==> src/rtl/bullet_fire_sched_pkg.sv <==
// rtl/bullet_fire_sched_pkg.sv - shared constants, state encoding and helpers for the fire scheduler
package bullet_fire_sched_pkg;

    localparam int unsigned BULLET_NUM_DEF     = 8;
    localparam int unsigned BULLET_NUM_BIT_LEN = 3;
    localparam int unsigned CNT_MAX_SHOOT      = 25_000_000;
    localparam logic [31:0] DOUBLE_MODE_CYCLES = 32'd2_500_000_000;

    localparam logic BULLET_MODE_SINGLE = 1'b0;
    localparam logic BULLET_MODE_DOUBLE = 1'b1;

    typedef enum logic [1:0] {
        BFS_IDLE  = 2'd0,
        BFS_COUNT = 2'd1,
        BFS_FIRE  = 2'd2
    } bfs_state_e;

    // Next slot index with wrap from n-1 back to 0.
    function automatic int unsigned wrap_inc(input int unsigned idx, input int unsigned n);
        return (idx + 1 >= n) ? 0 : idx + 1;
    endfunction

endpackage

==> src/rtl/rr_free_picker.sv <==
// rtl/rr_free_picker.sv - combinational round-robin pick of the lowest free slot at or after a pointer
module rr_free_picker
    import bullet_fire_sched_pkg::*;
#(
    parameter int unsigned BULLET_NUM = BULLET_NUM_DEF,
    parameter int unsigned IDX_W      = BULLET_NUM_BIT_LEN
) (
    input  logic [BULLET_NUM-1:0] free_i,
    input  logic [IDX_W-1:0]      rr_ptr_i,
    output logic                  any_free_o,
    output logic [IDX_W-1:0]      pick_idx_o
);

    logic             found_hi;
    logic [IDX_W-1:0] hi_idx;
    logic [IDX_W-1:0] lo_idx;

    // Scan downward so the last hit is the lowest index; keep separate winners above/below the pointer.
    always_comb begin
        found_hi = 1'b0;
        hi_idx   = '0;
        lo_idx   = '0;
        for (int i = int'(BULLET_NUM) - 1; i >= 0; i--) begin
            if (free_i[i]) begin
                lo_idx = IDX_W'(i);
                if (i >= int'(rr_ptr_i)) begin
                    hi_idx   = IDX_W'(i);
                    found_hi = 1'b1;
                end
            end
        end
        any_free_o = |free_i;
        pick_idx_o = found_hi ? hi_idx : lo_idx;
    end

endmodule

==> src/rtl/bullet_fire_sched.sv <==
// rtl/bullet_fire_sched.sv - periodic bullet fire scheduler with round-robin slot pick and double-mode timer
module bullet_fire_sched
    import bullet_fire_sched_pkg::*;
#(
    parameter int unsigned BULLET_NUM    = BULLET_NUM_DEF,
    parameter int unsigned IDX_W         = BULLET_NUM_BIT_LEN,
    parameter int unsigned SHOOT_PERIOD  = CNT_MAX_SHOOT,
    parameter logic [31:0] DOUBLE_CYCLES = DOUBLE_MODE_CYCLES
) (
    input  logic                  clk_run,
    input  logic                  rst,
    input  logic                  run_i,
    input  logic                  powerup_i,
    input  logic [BULLET_NUM-1:0] slot_busy_i,
    output logic                  shoot_o,
    output logic [IDX_W-1:0]      shoot_idx_o,
    output logic                  shoot_mode_o,
    output logic                  double_active_o,
    output logic                  miss_o
);

    localparam int unsigned CNT_W    = (SHOOT_PERIOD > 1) ? $clog2(SHOOT_PERIOD) : 1;
    localparam logic [CNT_W-1:0] CNT_LAST = CNT_W'(SHOOT_PERIOD - 1);

    bfs_state_e            state_q;
    logic [CNT_W-1:0]      cnt_q;
    logic [IDX_W-1:0]      rr_ptr_q;
    logic [31:0]           timer_q;
    logic [31:0]           timer_d;
    logic                  shoot_q;
    logic [IDX_W-1:0]      idx_q;
    logic                  mode_q;
    logic                  active_q;
    logic                  miss_q;
    logic [BULLET_NUM-1:0] busy_meta_q;
    logic [BULLET_NUM-1:0] busy_sync_q;
    logic                  any_free;
    logic [IDX_W-1:0]      pick_idx;

    // Two-flop synchronizer per slot bit from the video clock domain.
    always_ff @(posedge clk_run or posedge rst) begin
        if (rst) begin
            busy_meta_q <= '0;
            busy_sync_q <= '0;
        end else begin
            busy_meta_q <= slot_busy_i;
            busy_sync_q <= busy_meta_q;
        end
    end

    rr_free_picker #(
        .BULLET_NUM (BULLET_NUM),
        .IDX_W      (IDX_W)
    ) u_picker (
        .free_i     (~busy_sync_q),
        .rr_ptr_i   (rr_ptr_q),
        .any_free_o (any_free),
        .pick_idx_o (pick_idx)
    );

    // Power-up timer: reload has priority over the final decrement; frozen while paused.
    always_comb begin
        timer_d = timer_q;
        if (powerup_i) begin
            timer_d = DOUBLE_CYCLES;
        end else if (run_i && (timer_q != 32'd0)) begin
            timer_d = timer_q - 32'd1;
        end
    end

    // Timer register and its registered non-zero flag.
    always_ff @(posedge clk_run or posedge rst) begin
        if (rst) begin
            timer_q  <= '0;
            active_q <= 1'b0;
        end else begin
            timer_q  <= timer_d;
            active_q <= (timer_d != 32'd0);
        end
    end

    // Fire FSM: period counter, attempt evaluation, slot/mode latch and single-cycle pulses.
    always_ff @(posedge clk_run or posedge rst) begin
        if (rst) begin
            state_q  <= BFS_IDLE;
            cnt_q    <= '0;
            rr_ptr_q <= '0;
            shoot_q  <= 1'b0;
            idx_q    <= '0;
            mode_q   <= BULLET_MODE_SINGLE;
            miss_q   <= 1'b0;
        end else begin
            shoot_q <= 1'b0;
            miss_q  <= 1'b0;
            case (state_q)
                BFS_IDLE, BFS_COUNT: begin
                    if (!run_i) begin
                        state_q <= BFS_IDLE;
                    end else if (cnt_q == CNT_LAST) begin
                        cnt_q <= '0;
                        if (any_free) begin
                            state_q  <= BFS_FIRE;
                            shoot_q  <= 1'b1;
                            idx_q    <= pick_idx;
                            mode_q   <= active_q ? BULLET_MODE_DOUBLE : BULLET_MODE_SINGLE;
                            rr_ptr_q <= IDX_W'(wrap_inc(32'(pick_idx), BULLET_NUM));
                        end else begin
                            state_q <= BFS_COUNT;
                            miss_q  <= 1'b1;
                        end
                    end else begin
                        state_q <= BFS_COUNT;
                        cnt_q   <= cnt_q + 1'b1;
                    end
                end
                BFS_FIRE: begin
                    if (run_i) begin
                        state_q <= BFS_COUNT;
                        cnt_q   <= cnt_q + 1'b1;
                    end else begin
                        state_q <= BFS_IDLE;
                    end
                end
                default: state_q <= BFS_IDLE;
            endcase
        end
    end

    assign shoot_o         = shoot_q;
    assign shoot_idx_o     = idx_q;
    assign shoot_mode_o    = mode_q;
    assign double_active_o = active_q;
    assign miss_o          = miss_q;

endmodule

==> config.mk <==
export PLATFORM = ihp-sg13g2
export DESIGN_NAME = bullet_fire_sched
export DESIGN_NICKNAME = d
export VERILOG_FILES = /design/src/rtl/bullet_fire_sched_pkg.sv /design/src/rtl/rr_free_picker.sv /design/src/rtl/bullet_fire_sched.sv
export SDC_FILE = /design/constraint.sdc
export NUM_CORES = 1
export LEC_CHECK = 0
export BUFFER_PORTS_ARGS = -buffer_cell sg13g2_buf_4
export CAP_MARGIN = 10
export CORE_MARGIN = 22
export CORE_UTILIZATION = 60
export CTS_BUF_LIST = sg13g2_buf_8
export CTS_CLUSTER_SIZE = 4
export DETAILED_ROUTE_END_ITERATION = 6
export PLACE_DENSITY = 0.81
export REMOVE_ABC_BUFFERS = 1
export SLEW_MARGIN = 0
export SYNTH_ARGS = -nofsm -noshare
export SYNTH_HDL_FRONTEND = slang
export SYNTH_HIERARCHICAL = 1
export SYNTH_SLANG_ARGS = --single-unit
==> constraint.sdc <==
create_clock -name clk_run -period 4.2 [get_ports clk_run]
set_input_delay 0.84 -clock clk_run [delete_from_list [all_inputs] [get_ports clk_run]]
set_output_delay 0.84 -clock clk_run [all_outputs]
set_load 0.03 [all_outputs]
==> metrics <==
clk_skew=0.004081 ns; CTS tree=built; number of fill cells in the layout=565; I/O pins=19; die area=24,250 um2; Max Root-Sink Buffers=2; Worst-Skew Late Latency=0.23 ns; Critical Path RT=4.31 ns; std cell rows=29; final total power=1.761 mW; ys flop type=dfrbpq_1; pin count of the biggest net entering global routing=17; max cap viols=0; Initial DRT Pass Iterations=4; Post-Syn Area=7488 um2; Routed Antenna Nets=0; share of post-route cells with drive strength above 1=9.937%; hold buffer count at CTS=0; htree depth=4; WP data arrival=2.31 ns; top post-synthesis cells by area=dfrbpq_1 (55%), xnor2_1 (4.7%), nor2_1 (4.3%); final worst slack=2.002 ns; top cell type's share of synthesized area=54.96%; Avg Inst Size Synth=18.04 um2; failing checks=max-fanout violations; area leader, netlist=dfrbpq_1; Tmin final=2.198 ns; clock root buffer=buf_8; Routed WL=10.89 mm; post-synthesis cell count=415; register area share after synthesis=54.96%; Slew headroom=85.44%; final hold vios=0; pin slew with the least headroom to its limit=0.3651 ns; Setup crit end kind=register; CTS buffer count=17; vias per std cell=6.383; period utilisation layout=52.33%; clk slew on worst S/H paths=0.03 ns; worst min path class=reg2reg; effective utilization at floorplan=61.34%; final setup vio count=0; Slew Limit Fails=0; Post CTS Setup Buffer Count=0; total track usage=6.458%; GP Congestion=0.4714; RSZ-0062 raised after global routing=false; drc violations=0; TAP cells=0; Pleak=297.4 nW; register area=4115 um2; hold_ws=0.1922 ns; IO Port Bufs=18; Power Density=213.3 nW/um2; setup tns final=0 ns; Core ar.=12,210 um2; dpl ws=1.799 ns; vias in the first global route=3,031; GRT overflow=0; CTS resizes=0; nets@finish=475; Chip Height=155.7 um; max-fanout violation count=1; status=finished with violations; initial antenna violation count=0; Max Clk Rate=455.0 MHz; clk sinks=84; CP Class=in2reg; HPWL Detailed=8.240 mm; top-count cell post-synth=dfrbpq_1; Seq cells post-synth=84; post-synth cell types=36; placed insts=444; top post-synthesis cells by count=dfrbpq_1 (84), nor2_1 (44), nand2_1 (32), xnor2_1 (24), o21ai_1 (22); first-pass GRT wire length=18.19 mm; number of synthesis warnings=4; WL per Instance=23.03 um; area delta synth->final=10.27%; Non-Filler Instances=473; number of antenna diodes=0; Initial DRC Count=137; DR vias=3,019; worst-path fanout max=7; maximum vdd drop=0.003048 V; area taken by multi-input logic gates=3153 um2; die width=155.7 um; crit path launch type=input pin
[through the flow]
stage / util (%) / cell area [um2]
after floorplan: - / 7383
after global placement: 63.82 / 7791
after detailed placement: 63.82 / 7791
after CTS: 67.64 / 8257
after global routing: 67.64 / 8257
final: 67.64 / 8257
[routing by layer]
layer / track usage, % / vias to the layer above / wire length (um)
Metal2: 17.72 / 1350 / 6304
Metal5: 0 / - / 61
Metal4: 0 / 8 / 285
Metal1: - / 1594 / -
Metal3: 9.170 / 67 / 4241
[worst max-delay path, stage by stage]
cell and delay, ns:
buf_4 0.08, nor2b_2 0.15, and4_1 0.18, nand4_1 0.32, o21ai_1 0.18, nand3b_1 0.14, or4_1 0.22, or4_1 0.19
[state kept, by name, summed over array words and instances, names as in the netlist, 3 cells and up]
signal       cells
busy_meta_q      8
busy_sync_q      8
cnt_q           25
rr_ptr_q         3
shoot_idx_o      3
timer_q         32
[cells in the final DEF, fill, tap and decap left out]
cell / synthesis / layout
a221oi_1: 2 / 2
nand4_1: 9 / 9
or3_1: 4 / 4
buf_4: 2 / 18
inv_1: 21 / 33
dfrbpq_1: 84 / 84
nor2b_1: 12 / 12
buf_8: 1 / 17
and2_1: 12 / 12
a21oi_1: 18 / 18
or2_2: 2 / 2
a21oi_2: 2 / 2
mux2_2: 1 / 1
nor2_1: 44 / 44
a22oi_1: 2 / 2
nor3_1: 13 / 13
mux2_1: 8 / 8
xor2_1: 16 / 16
or2_1: 8 / 8
or4_1: 4 / 4
xnor2_1: 24 / 24
and3_1: 3 / 3
nor2b_2: 1 / 1
nor3_2: 1 / 1
nand3b_1: 10 / 10
and4_1: 6 / 6
buf_2: 1 / 1
nand2_1: 32 / 32
nor4_2: 4 / 4
a21o_1: 4 / 4
o21ai_1: 22 / 22
buf_1: 4 / 19
nand2b_1: 11 / 11
nand3_1: 14 / 14
nor4_1: 12 / 12
[logic make-up after synthesis]
logic type | synth area share, %
xor+xnor | 7.754
compound gates | 6.590
flops | 54.96
buf+inv | 2.932
mux | 2.205
simple gates | 25.56
[final timing paths]
path / from / endpoint / slack, ns / cells past startpoint
worst min-delay path: busy_meta_q[0] / busy_sync_q[0] / 0.19 / 0
worst max-delay path: run_i / double_active_o / 2.00 / 8
worst max register to register: timer_q[12] / double_active_o / 2.37 / 7
min in group asynchronous: rst / busy_meta_q[2] / 0.98 / 2
worst min register to register: busy_meta_q[0] / busy_sync_q[0] / 0.19 / 0
max in group asynchronous: rst / cnt_q[14] / 2.39 / 6
[where the power goes]
part / internal [mW] / switching, mW
clock network: 0.303 / 0.208
logic: 0.0457 / 0.0508
registers: 1.12 / 0.0291
total: 1.47 / 0.288
[layout make-up]
class / instances / share of cell area (%)
clock inverters: 12 / 0.7910
repair buffers: 38 / 4.944
multi-input cells: 301 / 38.19
flip-flops and latches: 84 / 49.84
inverters: 21 / 1.384
clock buffers: 17 / 4.856
No activity file was read; power rests on OpenSTA's default activity.
